[config.mk]
export PLATFORM = asap7
export DESIGN_NAME = ap_ctrl_sequencer
export DESIGN_NICKNAME = d
export VERILOG_FILES = /design/src/rtl/ap_ctrl_pkg.sv /design/src/rtl/ap_txn_ts_fifo.sv /design/src/rtl/ap_ctrl_sequencer.sv
export SDC_FILE = /design/constraint.sdc
export NUM_CORES = 1
export LEC_CHECK = 0
export BUFFER_PORTS_ARGS = -buffer_cell BUFx4_ASAP7_75t_R
export CAP_MARGIN = 0
export CORE_ASPECT_RATIO = 0.8
export CORE_MARGIN = 1
export CORE_UTILIZATION = 55
export CORNER = TC
export DETAILED_ROUTE_END_ITERATION = 7
export PLACE_DENSITY_LB_ADDON = 0.3
export SYNTH_ARGS = -nofsm -noshare
export SYNTH_HDL_FRONTEND = slang
export SYNTH_SLANG_ARGS = --single-unit
export TNS_END_PERCENT = 30
[constraint.sdc]
# times in ps, capacitances in fF
create_clock -name ap_clk -period 940 [get_ports ap_clk]
set_input_delay 141 -clock ap_clk [delete_from_list [all_inputs] [get_ports ap_clk]]
set_output_delay 141 -clock ap_clk [all_outputs]
set_load 0.5 [all_outputs]
[src/rtl/ap_ctrl_pkg.sv]
// ap_ctrl_pkg: shared types and defaults for the
// ap_ctrl_chain batch sequencer.
package ap_ctrl_pkg;

  localparam int CNT_W_DEF   = 32;
  localparam int MAX_OUT_DEF = 2;

  typedef enum logic [1:0] {
    S_IDLE  = 2'd0,
    S_RUN   = 2'd1,
    S_DRAIN = 2'd2,
    S_FIN   = 2'd3
  } seq_state_e;

endpackage

[src/rtl/ap_txn_ts_fifo.sv]
// ap_txn_ts_fifo: issue-timestamp FIFO, one entry
// per invocation in flight.
module ap_txn_ts_fifo
  import ap_ctrl_pkg::*;
#(
  parameter int DEPTH = MAX_OUT_DEF,
  parameter int W     = CNT_W_DEF
) (
  input  logic         clk,
  input  logic         rst_n,
  input  logic         push,
  input  logic [W-1:0] wdata,
  input  logic         pop,
  output logic [W-1:0] rdata,
  output logic         full,
  output logic         empty
);

  localparam int AW = (DEPTH > 1) ? $clog2(DEPTH) : 1;
  localparam int CW = $clog2(DEPTH + 1);

  logic [W-1:0]  mem [DEPTH];
  logic [AW-1:0] wp;
  logic [AW-1:0] rp;
  logic [CW-1:0] cnt;
  logic          do_push;
  logic          do_pop;

  function automatic logic [AW-1:0] inc(
    input logic [AW-1:0] p
  );
    return (p == AW'(DEPTH - 1)) ? '0 : p + AW'(1);
  endfunction

  assign full    = (cnt == CW'(DEPTH));
  assign empty   = (cnt == '0);
  assign do_pop  = pop & ~empty;
  // a pop frees the slot, so push-on-full is fine
  assign do_push = push & (~full | do_pop);
  assign rdata   = mem[rp];

  always_ff @(posedge clk or negedge rst_n) begin
    if (!rst_n) begin
      wp  <= '0;
      rp  <= '0;
      cnt <= '0;
    end else begin
      if (do_push) wp <= inc(wp);
      if (do_pop)  rp <= inc(rp);
      cnt <= cnt + CW'(do_push) - CW'(do_pop);
    end
  end

  always_ff @(posedge clk) begin
    if (do_push) mem[wp] <= wdata;
  end

endmodule

[src/rtl/ap_ctrl_sequencer.sv]
// ap_ctrl_sequencer: runs N ap_ctrl_chain invocations
// with bounded overlap and per-invocation latency stats.
module ap_ctrl_sequencer
  import ap_ctrl_pkg::*;
#(
  parameter int CNT_W   = CNT_W_DEF,
  parameter int MAX_OUT = MAX_OUT_DEF
) (
  input  logic             ap_clk,
  input  logic             ap_rst_n,
  input  logic             cmd_valid,
  output logic             cmd_ready,
  input  logic [CNT_W-1:0] cmd_count,
  input  logic             cmd_abort,
  output logic             k_ap_start,
  input  logic             k_ap_ready,
  input  logic             k_ap_done,
  output logic             k_ap_continue,
  output logic             busy,
  output logic             done_pulse,
  output logic [CNT_W-1:0] txn_issued,
  output logic [CNT_W-1:0] txn_done,
  output logic [CNT_W-1:0] last_latency,
  output logic [CNT_W-1:0] max_latency
);

  seq_state_e       state;
  seq_state_e       state_nx;
  logic [CNT_W-1:0] target;
  logic [CNT_W-1:0] now;
  logic [CNT_W-1:0] ts;
  logic [CNT_W-1:0] lat;
  logic [CNT_W-1:0] outstanding;
  logic [CNT_W-1:0] iss_after;
  logic [CNT_W-1:0] dn_after;
  logic [CNT_W-1:0] out_after;
  logic             accept;
  logic             issue;
  logic             done_raw;
  logic             done_ev;
  logic             ts_full;
  logic             ts_empty;
  logic             can_issue;
  logic             start_d;
  logic             ready_d;
  logic             busy_d;
  logic             pulse_d;

  assign accept   = cmd_valid & cmd_ready;
  assign issue    = k_ap_start & k_ap_ready;
  assign k_ap_continue =
    (state == S_RUN) | (state == S_DRAIN);
  assign done_raw = k_ap_done & k_ap_continue;

  assign outstanding = txn_issued - txn_done;
  // a done with nothing in flight is dropped
  assign done_ev =
    done_raw & (outstanding != '0) & ~ts_empty;

  assign iss_after = txn_issued + CNT_W'(issue);
  assign dn_after  = txn_done + CNT_W'(done_ev);
  assign out_after = iss_after - dn_after;
  assign lat       = now - ts;

  assign can_issue =
    (iss_after < target) &
    (out_after < CNT_W'(MAX_OUT)) &
    ~(ts_full & ~done_ev) &
    ~cmd_abort;

  ap_txn_ts_fifo #(
    .DEPTH (MAX_OUT),
    .W     (CNT_W)
  ) u_ts (
    .clk   (ap_clk),
    .rst_n (ap_rst_n),
    .push  (issue),
    .wdata (now),
    .pop   (done_ev),
    .rdata (ts),
    .full  (ts_full),
    .empty (ts_empty)
  );

  always_ff @(posedge ap_clk or negedge ap_rst_n) begin
    if (!ap_rst_n) begin
      state      <= S_IDLE;
      cmd_ready  <= 1'b0;
      k_ap_start <= 1'b0;
      busy       <= 1'b0;
      done_pulse <= 1'b0;
    end else begin
      state      <= state_nx;
      cmd_ready  <= ready_d;
      k_ap_start <= start_d;
      busy       <= busy_d;
      done_pulse <= pulse_d;
    end
  end

  // an empty batch retires through DRAIN so its
  // done_pulse lands where a drained batch's would
  always_comb begin
    state_nx = state;
    unique case (state)
      S_IDLE: begin
        if (accept)
          state_nx = (cmd_count == '0) ? S_DRAIN : S_RUN;
      end
      S_RUN: begin
        if ((iss_after == target) ||
            (cmd_abort && (!k_ap_start || issue)))
          state_nx = S_DRAIN;
      end
      S_DRAIN: begin
        if (dn_after == txn_issued) state_nx = S_FIN;
      end
      S_FIN:   state_nx = S_IDLE;
      default: state_nx = S_IDLE;
    endcase
  end

  // a raised start is held until the kernel takes it
  always_comb begin
    start_d = 1'b0;
    ready_d = (state_nx == S_IDLE);
    busy_d  = (state_nx == S_RUN) | (state_nx == S_DRAIN);
    pulse_d = (state_nx == S_FIN);
    if (state_nx == S_RUN)
      start_d = (state == S_IDLE) |
                (k_ap_start & ~issue) |
                can_issue;
  end

  always_ff @(posedge ap_clk or negedge ap_rst_n) begin
    if (!ap_rst_n) begin
      now          <= '0;
      target       <= '0;
      txn_issued   <= '0;
      txn_done     <= '0;
      last_latency <= '0;
      max_latency  <= '0;
    end else begin
      now <= now + CNT_W'(1);
      if (accept) begin
        target      <= cmd_count;
        txn_issued  <= '0;
        txn_done    <= '0;
        max_latency <= '0;
      end else begin
        txn_issued <= iss_after;
        txn_done   <= dn_after;
        if (done_ev) begin
          last_latency <= lat;
          if (lat > max_latency) max_latency <= lat;
        end
      end
    end
  end

  a_spurious_done: assert property (
    @(posedge ap_clk) disable iff (!ap_rst_n)
    !(done_raw && outstanding == '0)
  );

endmodule

After elaboration in Yosys (flattened, before gate mapping):

Memory sizes are Yosys's and may differ from the RTL's.
Index checks and enable logic that the tools add are counted.

* output and inout bits: 133
* bits of input ports: 38
* memory bits (read-only): 0
* bits in writable memories: 64
* bits in registers: 202
* latch bits: 0
* word-level logic and storage cells: 89
* memories kept: 1

Memories
* u_ts.mem: words 2, bits a word 32, read ports 1, clocked after Yosys merged registers in 0, write ports 1, RTL line ap_txn_ts_fifo.sv:22 `logic [W-1:0] mem [DEPTH];`

* shift-type cells: 0
* add/subtract/negate cells: 10
* $mul: 0
* eq/ne operators: 9
* bitwise operators: 24
* multiplexer cells: 15
* order comparisons: 3
* divide/modulo/power cells: 0
* reductions and logical operators: 13

Operator list (number)
* $mux 32: 5
* $sub 32x32->32: 3
* $add 32x1->32: 2
* $eq 32x32->1: 2
* $add 32x1->32 const B: 1
* $gt 32x32->1: 1
* $logic_not 32->1: 1
* $lt 32x2->1 const B: 1
* $lt 32x32->1: 1
* $reduce_bool 32->1: 1
* $and 1x1->1: 12
* $eq 2x2->1 const B: 5
* $mux 2: 4
* $pmux 2 s4: 1
* $not 1->1: 7
* $logic_not 2->1: 3
* $mux 1: 5
* $or 1x1->1: 5
* $eq 2x1->1 const B: 2
* $reduce_and 2->1: 2
* $reduce_bool 2->1: 2
* $add 1x1->1 const B: 2
* $add 2x1->2: 1
* $logic_or 1x1->1: 2
* 3 further kinds: 3

Longest topological paths before layout:

Gate-level depths: netlist of run 1.

* depth after elaboration: 13
* gate-level depth with buffers: 31
* depth with buffers taken out: 26

Hierarchy:

Synthesis of run 1 repeated with hierarchy kept, for this count alone.

* cell total of the unflattened synthesis: 2489
* area, all modules: 322.480 sq um

By module, submodules not included
* ap_ctrl_sequencer: cells each 2148, sequential area each 75.058 sq um, area each 277.384 sq um, times used 1
* ap_txn_ts_fifo: cells each 341, sequential area each 20.179 sq um, area each 45.096 sq um, times used 1

Least setup slack after synthesis of run 1:

OpenSTA, ideal clock, no wires.

* path type: register to register
* start: register txn_done[5]
* end: register k_ap_start
* stages on the path, launching flop included: 28
* clock period less this slack: 997.2 ps
* arrival time: 972.9 ps
* library setup time: 24.3 ps
* setup slack: -57.2 ps
* buffers on the path: 2
* data required time: 915.7 ps
* cells stage by stage: DFFASRHQNx1 BUFx2 XNOR2x2 AND2x2 AO32x1 AO22x1 OA21x2 AOI221x1 XNOR2x2 OR5x1 OR5x1 OA21x2 BUFx2 XNOR2x2 AND2x2 FAx1 AO21x1 OA211x2 AOI221x1 AND2x2 XNOR2x2 AO21x1 OR5x1 OR5x1 OR5x1 OR5x1 OR5x1 OAI21x1

* word-level cells in the longest chain between the ends: 12
* elaborated cells between the ends (all ways): 19
* those cells by class: 3 x add/sub; 1 x order compare; 2 x eq/ne; 3 x mux; 9 x bitwise; 1 x reduce/logical

Ends and longest elaborated chain
* from (decl): RTL line ap_ctrl_sequencer.sv:22 `output logic [CNT_W-1:0] txn_done,`
* from (signal assigned): RTL line ap_ctrl_sequencer.sv:152 `txn_done <= dn_after;`
* $sub 32x32->32: RTL line ap_ctrl_sequencer.sv:55 `assign outstanding = txn_issued - txn_done;`
* $reduce_bool 32->1: RTL line ap_ctrl_sequencer.sv:58 `done_raw & (outstanding != '0) & ~ts_empty;`
* $and 1x1->1 (2 in a row): RTL line ap_ctrl_sequencer.sv:58
* $add 32x1->32: RTL line ap_ctrl_sequencer.sv:61 `assign dn_after = txn_done + CNT_W'(done_ev);`
* $sub 32x32->32: RTL line ap_ctrl_sequencer.sv:62 `assign out_after = iss_after - dn_after;`
* $lt 32x2->1: RTL line ap_ctrl_sequencer.sv:67 `(out_after < CNT_W'(MAX_OUT)) &`
* $and 1x1->1: RTL line ap_ctrl_sequencer.sv:66 `(iss_after < target) &`
* $and 1x1->1: RTL line ap_ctrl_sequencer.sv:67
* $and 1x1->1: RTL line ap_ctrl_sequencer.sv:68 `~(ts_full & ~done_ev) &`
* $or 1x1->1: RTL line ap_ctrl_sequencer.sv:131 `(k_ap_start & ~issue) |`
* $mux 1 (*): RTL line ap_ctrl_sequencer.sv:129 `if (state_nx == S_RUN)`
* via start_d: RTL line ap_ctrl_sequencer.sv:44 `logic start_d;`
* to (signal assigned): RTL line ap_ctrl_sequencer.sv:95 `k_ap_start <= start_d;`
* to (decl): RTL line ap_ctrl_sequencer.sv:15 `output logic k_ap_start,`

The timed path passes the listed nets; every way through them passes the cells marked *.
A chain may end at the register's enable or synchronous reset.

Worst setup path after layout of run 1:

Same ends and word-level chain as after synthesis.

==> key figures, run 1 <==
Finish
  • Layout cell share with drive strength beyond 1: 0.473
  • Util after Layout: 0.626
  • Cell Count, Final, Fillers Out: 3,229
  • Filler cells: 3,160
  • Antenna cells: 0
  • Cell area after layout: 384 sq um
  • Area delta synth->final: 13.2%
  • Net count, final: 3,053

CTS
  • TritonCTS Sinks: 266
  • Cts bufs inserted: 17
  • Clock slew at reported path FFs: 16 ps
  • Htree depth: 1
  • Root Driver: BUFx8
  • Skew-Pair Late Insertion Delay: 91 ps
  • Max clock buf depth: 3
  • CTS tree: built
  • Post-CTS Hold Buffers: 0

Yosys
  • Async set-reset flop share out of synthesis: 0.759
  • Yosys Warn Count: 1
  • Post-Synthesis Cells: 2,596
  • Area share of the largest cell type after synthesis: 0.225
  • Seq/Total Area, Yosys: 0.280
  • Synth area leaders: DFFASRHQNx1 23%, XNOR2x2 11%, AND2x2 7.3%
  • Netlist cell types: 51
  • Top post-synthesis cells by count: 283 x AND2x2, 230 x XNOR2x2, 202 x DFFASRHQNx1
  • Syn Area/Cell: 0.131 sq um
  • Register bit count reported by yosys: 266
  • Top FF cell, synth: DFFASRHQNx1
  • Cell Area, Synth: 340 sq um
  • Count leader, synth: AND2x2
  • Synth area leader: DFFASRHQNx1

STA
  • Post-route minimum period: 936 ps
  • Fin. Hold Viols: 0
  • Final setup viols: 0
  • Worst Max-Slew Pin Slew: 282 ps
  • Slew headroom: 0.118
  • Final Worst Setup Slack: 4.10 ps
  • Skew final: 10.1 ps
  • Max Slew Vio Count: 0
  • Setup TNS: 0 ps
  • Post-route clock period utilization: 0.996
  • Final hold slack: 51.0 ps
  • RSZ-0062 raised after global routing: true
  • Fmax: 1070 MHz

Power and ir drop
  • Pleak: 357 nW
  • Power, Total: 1.10 mW
  • PD cells: 2860 nW/um^2
  • VDD IR max: 0.00193 V

Hold path
  • Hold Crit Depth: 1
  • Tightest Hold Check Type: flip-flop to flip-flop

Drt
  • Initial DRT Pass Iterations: 4
  • Drt total wl: 8540 um
  • M4 Routed Length: 1160 um
  • Post-route ant nets: 0
  • DR vias: 26,480
  • Drt wl/cell: 2.65 um
  • M3 wire length: 4170 um
  • Initial detailed-routing violation count: 706
  • Residual DRC: 0
  • Vias per cell: 8.20
  • M2 WL: 2970 um

Placed design
  • Port bufs: 170
  • Final GP Congestion: 0.648
  • Post-detail-place hpwl: 6820 um
  • Dpl cell area: 376 sq um
  • Placed insts: 3,186
  • Pre-CTS setup slack: -6.77 ps

Critical path
  • CP max stage delay: 78 ps
  • Crit path launch type: flip-flop
  • Worst Path Arrival: 1003 ps
  • Critical path capture point type: flip-flop
  • CP Buf/Inv Count: 0
  • Req. time, crit path: 1007 ps
  • Crit-path max FO: 7
  • Crit path depth: 25
  • Worst-case reg-to-reg path depth: 25
  • Delay-heaviest family, CP: simple AND/OR/NAND/NOR gates
  • Cell repeated most along the worst path: OR5x1
  • Kind of critical path: flip-flop to flip-flop
  • Worst path slowest cell: DFFASRHQNx1

Run
  • # Max-Cap Violations: 0

Global routing
  • Vias in the first global route: 23,487
  • First-pass GRT wire length: 12,800 um
  • Gr usage total: 0.138
  • Largest net degree at the start of global routing: 132
  • Total gr overflow: 0

Floorplan
  • I/O pin count: 171
  • Die X: 29.8 um
  • Core Area: 615 sq um
  • Die Area: 722 sq um
  • FP Rows: 82
  • Initial core utilization: 0.553
  • Die height: 24.2 um

Outcome
  • Status: finished clean
==> worst register-to-register path: stages (launching register included) <==
cell and delay, ps:
DFFASRHQNx1 78, XNOR2x2 50, AND2x4 23, AO32x1 31, AO22x2 31, OA21x2 31, AOI221x1 24, XNOR2x2 39
OR5x1 41, OR5x1 52, OA21x2 36, XNOR2x2 34, AND2x4 21, FAx1 36, AO21x1 32, OA211x2 37
AOI221x1 18, AND2x2 27, XNOR2x2 36, AO21x1 22, OR5x1 41, OR5x1 43, OR5x1 40, OR5x1 38
OR5x1 40, OAI21x1 13
==> layout make-up <==
type	count	area, sq um	share of cell area
inverter	199	8.89	0.0231
clock inverter	6	0.598	0.00155
clock buffer	24	6.30	0.0164
timing repair buffer	338	33.2	0.0864
tap	206	6.01	0.0156
multi-input combinational	1988	225	0.586
tie	202	8.84	0.0230
sequential	266	95.2	0.248
==> routing by layer <==
metal / vias to the layer above / global-route usage / share of wire
M7: - / 0 / 0
M1: 9547 / - / -
M5: 0 / 0.0257 / 0.029
M4: 215 / 0.0334 / 0.14
M2: 14593 / 0.330 / 0.35
M3: 2125 / 0.284 / 0.49
M6: 0 / 0 / 0
==> cell families (layout without fill, tap and decap cells) <==
logic type	count (synthesis)	count (layout)	share of synthesized area
AO/OA/AOI/OAI	635	635	0.217
XOR/XNOR	328	328	0.155
adder cells (fa/ha/maj)	96	96	0.0377
flip-flops	266	266	0.280
other	1	202	0.000129
AND/OR/NAND/NOR	929	929	0.251
buffers and inverters	341	567	0.0581
==> power by group <==
part	internal (mW)	switching, mW	total [mW]	leakage (nW)
Combinational	0.259	0.235	0.494	298
Clock	0.144	0.126	0.270	10.5
Sequential	0.317	0.0170	0.334	48.8
==> sequential cells by signal (all words and copies together), names as in the netlist, 32 cells and up <==
| register | count |
|---|---|
| last_latency | 32 |
| max_latency | 32 |
| now | 32 |
| target | 32 |
| txn_done | 32 |
| txn_issued | 32 |
| u_ts.mem | 64 |
==> timing repair <==
action                     4_1_cts  5_1_grt
cloned                           0        0
setup endpoints to repair        1        1
gates resized for setup          0        2
pin swaps                       15        7
setup buffers                   10        1
==> cell usage in the layout, fill, tap and decap left out, drive strengths merged, types with 8 or more instances in the layout <==
master	count
AO32	16
OR3	93
DFFHQN	64
AND4	51
OR5	31
AO22	13
NOR3	15
AO211	8
AOI21	105
DFFASRHQN	202
OA31	11
AOI22	8
AND2	283
OA211	66
INV	205
OR2	125
XOR2	95
XNOR2	233
AND5	9
MAJ	93
NOR2	88
BUF	362
AO21	186
OR4	31
AO31	10
TIEHI	202
OA21	108
AO221	24
OAI21	38
AOI211	24
AND3	100
NAND2	97
==> path summary, 6_finish.rpt <==
kind | startpoint | end | slack [ps]
worst max register to register | txn_done[5] | k_ap_start | 4
worst min-delay path | u_ts.mem[0][24] | u_ts.mem[0][24] | 51
worst max-delay path | txn_done[5] | k_ap_start | 4
worst min register to register | u_ts.mem[0][24] | u_ts.mem[0][24] | 51
max in group asynchronous | ap_rst_n | txn_issued[3] | 713
min in group asynchronous | ap_rst_n | last_latency[14] | 54
Note: power is estimated with default switching activity, not from simulation.
==> run 2: changes to the inputs <==
--- a/config.mk
+++ b/config.mk
@@ -11,6 +11,7 @@
 export CORE_MARGIN = 1
 export CORE_UTILIZATION = 55
 export CORNER = TC
+export CTS_BUF_LIST = BUFx2_ASAP7_75t_R
 export DETAILED_ROUTE_END_ITERATION = 7
 export PLACE_DENSITY_LB_ADDON = 0.3
 export SYNTH_ARGS = -nofsm -noshare
==> constraint.sdc (replaced) <==
# times in ps, capacitances in fF
create_clock -name ap_clk -period 1070 [get_ports ap_clk]
set_input_delay 160.5 -clock ap_clk [delete_from_list [all_inputs] [get_ports ap_clk]]
set_output_delay 160.5 -clock ap_clk [all_outputs]
set_load 0.5 [all_outputs]
==> run 2 against run 1 <==
  * Worst setup slack gained 15 ps
  * First-iteration DRC count is 3.7% lower
  * Utilization shrank 2.1 points
  * Fmax fell by 11%
  * Clock skew grew 3.6 ps
  * Die area stayed put
  * Critical path depth did not move
  * Combinational power is 19% lower
  * Critical path type unchanged
==> key figures, run 2 (synthesized netlist as in run 1, its figures left out) <==
CTS
  • Cts repair resizes: 0
  • Htree depth: 2
  • Root Driver: BUFx2
  • Post-CTS Hold Buffers: 0
  • Post-CTS Setup Inserts: 0
  • Cts bufs inserted: 48
  • Skew-Pair Late Insertion Delay: 115 ps
  • TritonCTS Sinks: 266
  • Max clock buf depth: 3
  • CTS tree: built
  • Clock slew at reported path FFs: 26 ps

Drt
  • Initial detailed-routing violation count: 680
  • M4 Routed Length: 1160 um
  • Initial DRT Pass Iterations: 4
  • DR vias: 26,379
  • Drt wl/cell: 2.70 um
  • M2 WL: 2950 um
  • M3 wire length: 4150 um
  • Post-route ant nets: 0
  • Vias per cell: 8.35
  • Residual DRC: 0
  • Drt total wl: 8520 um

Floorplan
  • Die Area: 722 sq um
  • I/O pin count: 171
  • FP Rows: 82
  • Core Area: 615 sq um
  • Die height: 24.2 um
  • Initial core utilization: 0.553
  • Die X: 29.8 um

Critical path
  • Crit-path max FO: 7
  • Req. time, crit path: 1165 ps
  • Crit path launch type: flip-flop
  • Kind of critical path: flip-flop to flip-flop
  • Critical path capture point type: flip-flop
  • Worst Path Arrival: 1146 ps
  • RR Startpoint: txn_done[1]
  • Crit. Startpoint: txn_done[1]

STA
  • Slew headroom: 0.179
  • Max Slew Vio Count: 0
  • Post-route minimum period: 1051 ps
  • Worst Max-Slew Pin Slew: 263 ps
  • Final hold slack: 49.4 ps
  • Setup TNS: 0 ps
  • Final setup viols: 0
  • Post-route clock period utilization: 0.982
  • Fin. Hold Viols: 0
  • Skew final: 13.7 ps
  • Fmax: 952 MHz
  • RSZ-0062 raised after global routing: false

Power and ir drop
  • VDD IR max: 0.00157 V
  • PD cells: 2370 nW/um^2
  • Power, Total: 0.883 mW
  • Pleak: 333 nW

Finish
  • Area delta synth->final: 9.40%
  • Net count, final: 2,956
  • Antenna cells: 0
  • Commonest non-fill, non-tap cell in the layout: AND2x2
  • Layout cell share with drive strength beyond 1: 0.459
  • Top reg by flops: u_ts.mem
  • Most frequent cells in the layout: 283 x AND2x2, 230 x XNOR2x2, 202 x DFFASRHQNx1, 202 x TIEHIx1, 189 x INVx1
  • Max reg flops: 64
  • Util after Layout: 0.605

Hold path
  • Tightest Hold Check Type: primary input to async pin

Global routing
  • Total gr overflow: 0
  • First-pass GRT wire length: 12,900 um
  • Vias in the first global route: 23,210
  • Gr usage total: 0.139
  • Largest net degree at the start of global routing: 132

Placed design
  • Post-detail-place hpwl: 6650 um
  • Port bufs: 170
  • Final GP Congestion: 0.632

Run
  • # Max-Cap Violations: 0

Outcome
  • Status: finished clean
-- run 2: cell count changes in the layout (fill, tap and decap cells not counted), sizes merged --
cell,change
INV,+8
BUF,-78
-- run 2: worst max-delay path, cell delays in order, from the launching register on --
cell,delay [ps]
DFFASRHQNx1,92
NOR2x2,35
AOI21x1,28
OA211x2,34
OA211x2,32
AO32x1,49
AOI211x1,45
OA21x2,34
OR5x1,44
OR5x1,74
OA21x2,40
XNOR2x2,34
AND2x2,23
FAx1,38
AO21x1,35
OA211x2,36
AOI221x1,17
AND2x2,27
XNOR2x2,36
AO21x1,22
OR5x1,46
OR5x1,53
OR5x1,49
OR5x1,45
OR5x1,41
OAI21x1,14
-- run 2: per-stage QoR --
step	instances	instance area [sq um]	worst slack, ps
floorplan	2797	349	72.8
global placement	3069	365	44.5
detailed placement	3069	365	36.8
CTS	3157	371	32.3
global route	3159	372	1.74
finish	3159	372	19.0
-- run 2: worst paths after layout --
check,to,slack (ps),cells past startpoint
max,k_ap_start,19,25
min,last_latency[20],49,1
max reg2reg,k_ap_start,19,25
min reg2reg,u_ts.mem[0][20],51,1
max in group asynchronous,txn_done[4],822,4
min in group ap_clk,u_ts.mem[0][20],51,1
-- run 2: final cells by class --
class                      instances  area (sq um)
fill                            3139           243
multi-input combinational       1988           225
timing repair buffer             210          21.7
tie                              202          8.84
sequential                       266          95.2
clock inverter                    14         0.875
tap                              206          6.01
inverter                         199          8.88
clock buffer                      74          5.39
-- run 2: layer usage --
layer / global-route usage / part of all wire / up-vias
M1: - / - / 9379
M2: 0.330 / 0.35 / 14555
M3: 0.283 / 0.49 / 2164
M4: 0.0382 / 0.14 / 273
M5: 0.0256 / 0.028 / 6
M6: 0.00128 / 0.0014 / 2
M7: 0 / 0 / -
-- run 2: power by group --
part | switching [mW] | internal, mW
clock network | 0.116 | 0.0715
logic | 0.197 | 0.204
registers | 0.0179 | 0.277
total | 0.331 | 0.552
==> run 3: changes to the inputs <==
--- a/config.mk
+++ b/config.mk
@@ -6,7 +6,6 @@
 export NUM_CORES = 1
 export LEC_CHECK = 0
 export BUFFER_PORTS_ARGS = -buffer_cell BUFx4_ASAP7_75t_R
-export CAP_MARGIN = 0
 export CORE_ASPECT_RATIO = 0.8
 export CORE_MARGIN = 1
 export CORE_UTILIZATION = 55
==> constraint.sdc (replaced) <==
# times in ps, capacitances in fF
create_clock -name ap_clk -period 1320 [get_ports ap_clk]
set_input_delay 198 -clock ap_clk [delete_from_list [all_inputs] [get_ports ap_clk]]
set_output_delay 198 -clock ap_clk [all_outputs]
set_load 0.5 [all_outputs]
==> run 3 against run 2 <==
  * Sequential cell count unchanged
  * Via count decreased by 1.6%
  * Final area decreased by 0.75%
  * Worst setup slack improved by 170 ps
  * Critical path type unchanged
  * Largest cell class unchanged
==> key figures, run 3 (synthesized netlist as in run 1, its figures left out) <==
STA
  • Final setup viols: 0
  • Skew final: 14.0 ps
  • Setup TNS: 0 ps
  • Post-route minimum period: 1134 ps
  • Slew headroom: 0.0524
  • Fmax: 882 MHz
  • RSZ-0062 raised after global routing: false
  • Post-route clock period utilization: 0.859
  • Max Slew Vio Count: 0
  • Fin. Hold Viols: 0
  • Worst Max-Slew Pin Slew: 303 ps

Critical path
  • Worst Path Arrival: 1235 ps
  • Kind of critical path: flip-flop to flip-flop
  • Crit-path max FO: 35
  • Critical path capture point type: flip-flop
  • RR Startpoint: u_ts.rp
  • Crit. Startpoint: u_ts.rp
  • Req. time, crit path: 1422 ps
  • Crit path launch type: flip-flop

Placed design
  • Post-detail-place hpwl: 6530 um
  • Port bufs: 170
  • Final GP Congestion: 0.651

Global routing
  • Largest net degree at the start of global routing: 131
  • First-pass GRT wire length: 12,700 um
  • Gr usage total: 0.137
  • Vias in the first global route: 23,339
  • Total gr overflow: 0

CTS
  • Max clock buf depth: 3
  • CTS tree: built
  • Cts bufs inserted: 49
  • Post-CTS Setup Inserts: 0
  • Skew-Pair Late Insertion Delay: 117 ps
  • Post-CTS Hold Buffers: 0
  • Clock slew at reported path FFs: 28 ps
  • Htree depth: 2
  • Cts repair resizes: 0
  • TritonCTS Sinks: 266
  • Root Driver: BUFx2

Finish
  • Filler cells: 3,191
  • Most frequent cells in the layout: 283 x AND2x2, 230 x XNOR2x2, 202 x DFFASRHQNx1, 202 x TIEHIx1, 189 x INVx1
  • Net count, final: 2,926
  • Antenna cells: 0
  • Top reg by flops: u_ts.mem
  • Layout cell share with drive strength beyond 1: 0.454
  • Commonest non-fill, non-tap cell in the layout: AND2x2
  • Max reg flops: 64
  • Area delta synth->final: 8.59%

Drt
  • Drt total wl: 8470 um
  • Initial detailed-routing violation count: 723
  • Residual DRC: 0
  • Vias per cell: 8.29
  • DR vias: 25,956
  • Initial DRT Pass Iterations: 4
  • M3 wire length: 4180 um
  • Drt wl/cell: 2.70 um
  • Post-route ant nets: 0
  • M4 Routed Length: 1080 um
  • M2 WL: 2920 um

Power and ir drop
  • Switching Fraction: 0.377
  • Comb power frac: 0.431
  • Power share of the sequential group: 0.349
  • Clk pwr share: 0.220
  • Power, Total: 0.716 mW
  • VDD IR max: 0.00116 V
  • Pleak: 328 nW
  • Switch Pwr: 0.270 mW
  • P_int: 0.446 mW
  • PD cells: 1940 nW/um^2

Floorplan
  • Core Area: 615 sq um
  • FP Rows: 82
  • I/O pin count: 171
  • Die X: 29.8 um
  • Initial core utilization: 0.553
  • Die height: 24.2 um
  • Die Area: 722 sq um

Hold path
  • Tightest Hold Check Type: flip-flop to flip-flop
  • Worst hold start: u_ts.mem[0][12]

Outcome
  • Status: finished clean

Run
  • # Max-Cap Violations: 0
-- run 3: cell count changes in the layout (fill, tap and decap cells not counted) --
cell | before | now
BUFx24 | 2 | 1
BUFx3 | 35 | 6
INVx5 | 1 | 0
INVx6 | 0 | 1
INVx2 | 20 | 19
BUFx6f | 3 | 2
INVx4 | 0 | 2
BUFx2 | 74 | 77
-- run 3: path summary, 6_finish.rpt --
kind / to / slack, ps / depth (start not counted)
max: max_latency[10] / 186 / 27
max reg2reg: max_latency[10] / 186 / 27
min reg2reg: u_ts.mem[0][12] / 51 / 1
min in group asynchronous: last_latency[19] / 98 / 1
min: u_ts.mem[0][12] / 51 / 1
max in group asynchronous: txn_issued[10] / 1024 / 2
-- run 3: per-layer routing --
layer	GRT usage	vias up	share of wire
M3	0.284	2022	0.49
M7	0	-	0
M4	0.0372	298	0.13
M1	-	9325	-
M6	0	0	0.00012
M2	0.315	14309	0.35
M5	0.0316	2	0.033
-- run 3: metrics by stage --
| step | setup slack, ps | area [sq um] | util | hold slack (ps) | cells |
|---|---|---|---|---|---|
| after floorplan | 323 | 349 | - | 50.1 | 2797 |
| after global placement | 226 | 362 | 0.589 | 51.2 | 3039 |
| after detailed placement | 218 | 362 | 0.589 | 51.8 | 3039 |
| after CTS | 203 | 369 | 0.600 | 51.1 | 3131 |
| after global routing | 161 | 369 | 0.600 | 51.6 | 3132 |
| final | 186 | 369 | 0.600 | 50.8 | 3132 |
-- run 3: worst max-delay path, cell delays in order, from the launching register on --
cell and delay (ps):
DFFASRHQNx1 59, BUFx3 46, INVx1 68, AO21x1 36
NOR2x1 16, FAx1 24, INVx1 25, FAx1 35
INVx1 15, MAJx2 29, MAJx2 30, OA211x2 35
OA31x2 27, OA31x2 27, OA21x2 27, OA21x2 31
OA21x2 26, OA211x2 35, OA31x2 29, XNOR2x2 31
XNOR2x2 30, AND4x1 37, AND4x1 39, AND5x1 43
AND3x1 29, AO211x2 69, INVx1 124, OA211x2 71
-- run 3: area by class of cell --
| type | instances | area, sq um | share of cell area |
|---|---|---|---|
| clock buffers | 77 | 5.61 | 0.0152 |
| clock inverters | 15 | 1.01 | 0.00273 |
| inverters | 199 | 8.88 | 0.0241 |
| multi-input cells | 1988 | 225 | 0.609 |
| flip-flops and latches | 266 | 95.2 | 0.258 |
| well taps | 206 | 6.01 | 0.0163 |
| tie cells | 202 | 8.84 | 0.0239 |
| repair buffers | 179 | 18.6 | 0.0505 |
-- run 3: power by group through the flow --
stage               registers, mW  clock network (mW)  logic, mW
finish                      0.250               0.157      0.308
global route                0.251               0.167      0.320
CTS                         0.249               0.158      0.306
detailed placement          0.256                   0      0.305
global placement            0.256                   0      0.303
floorplan                   0.240                   0      0.252
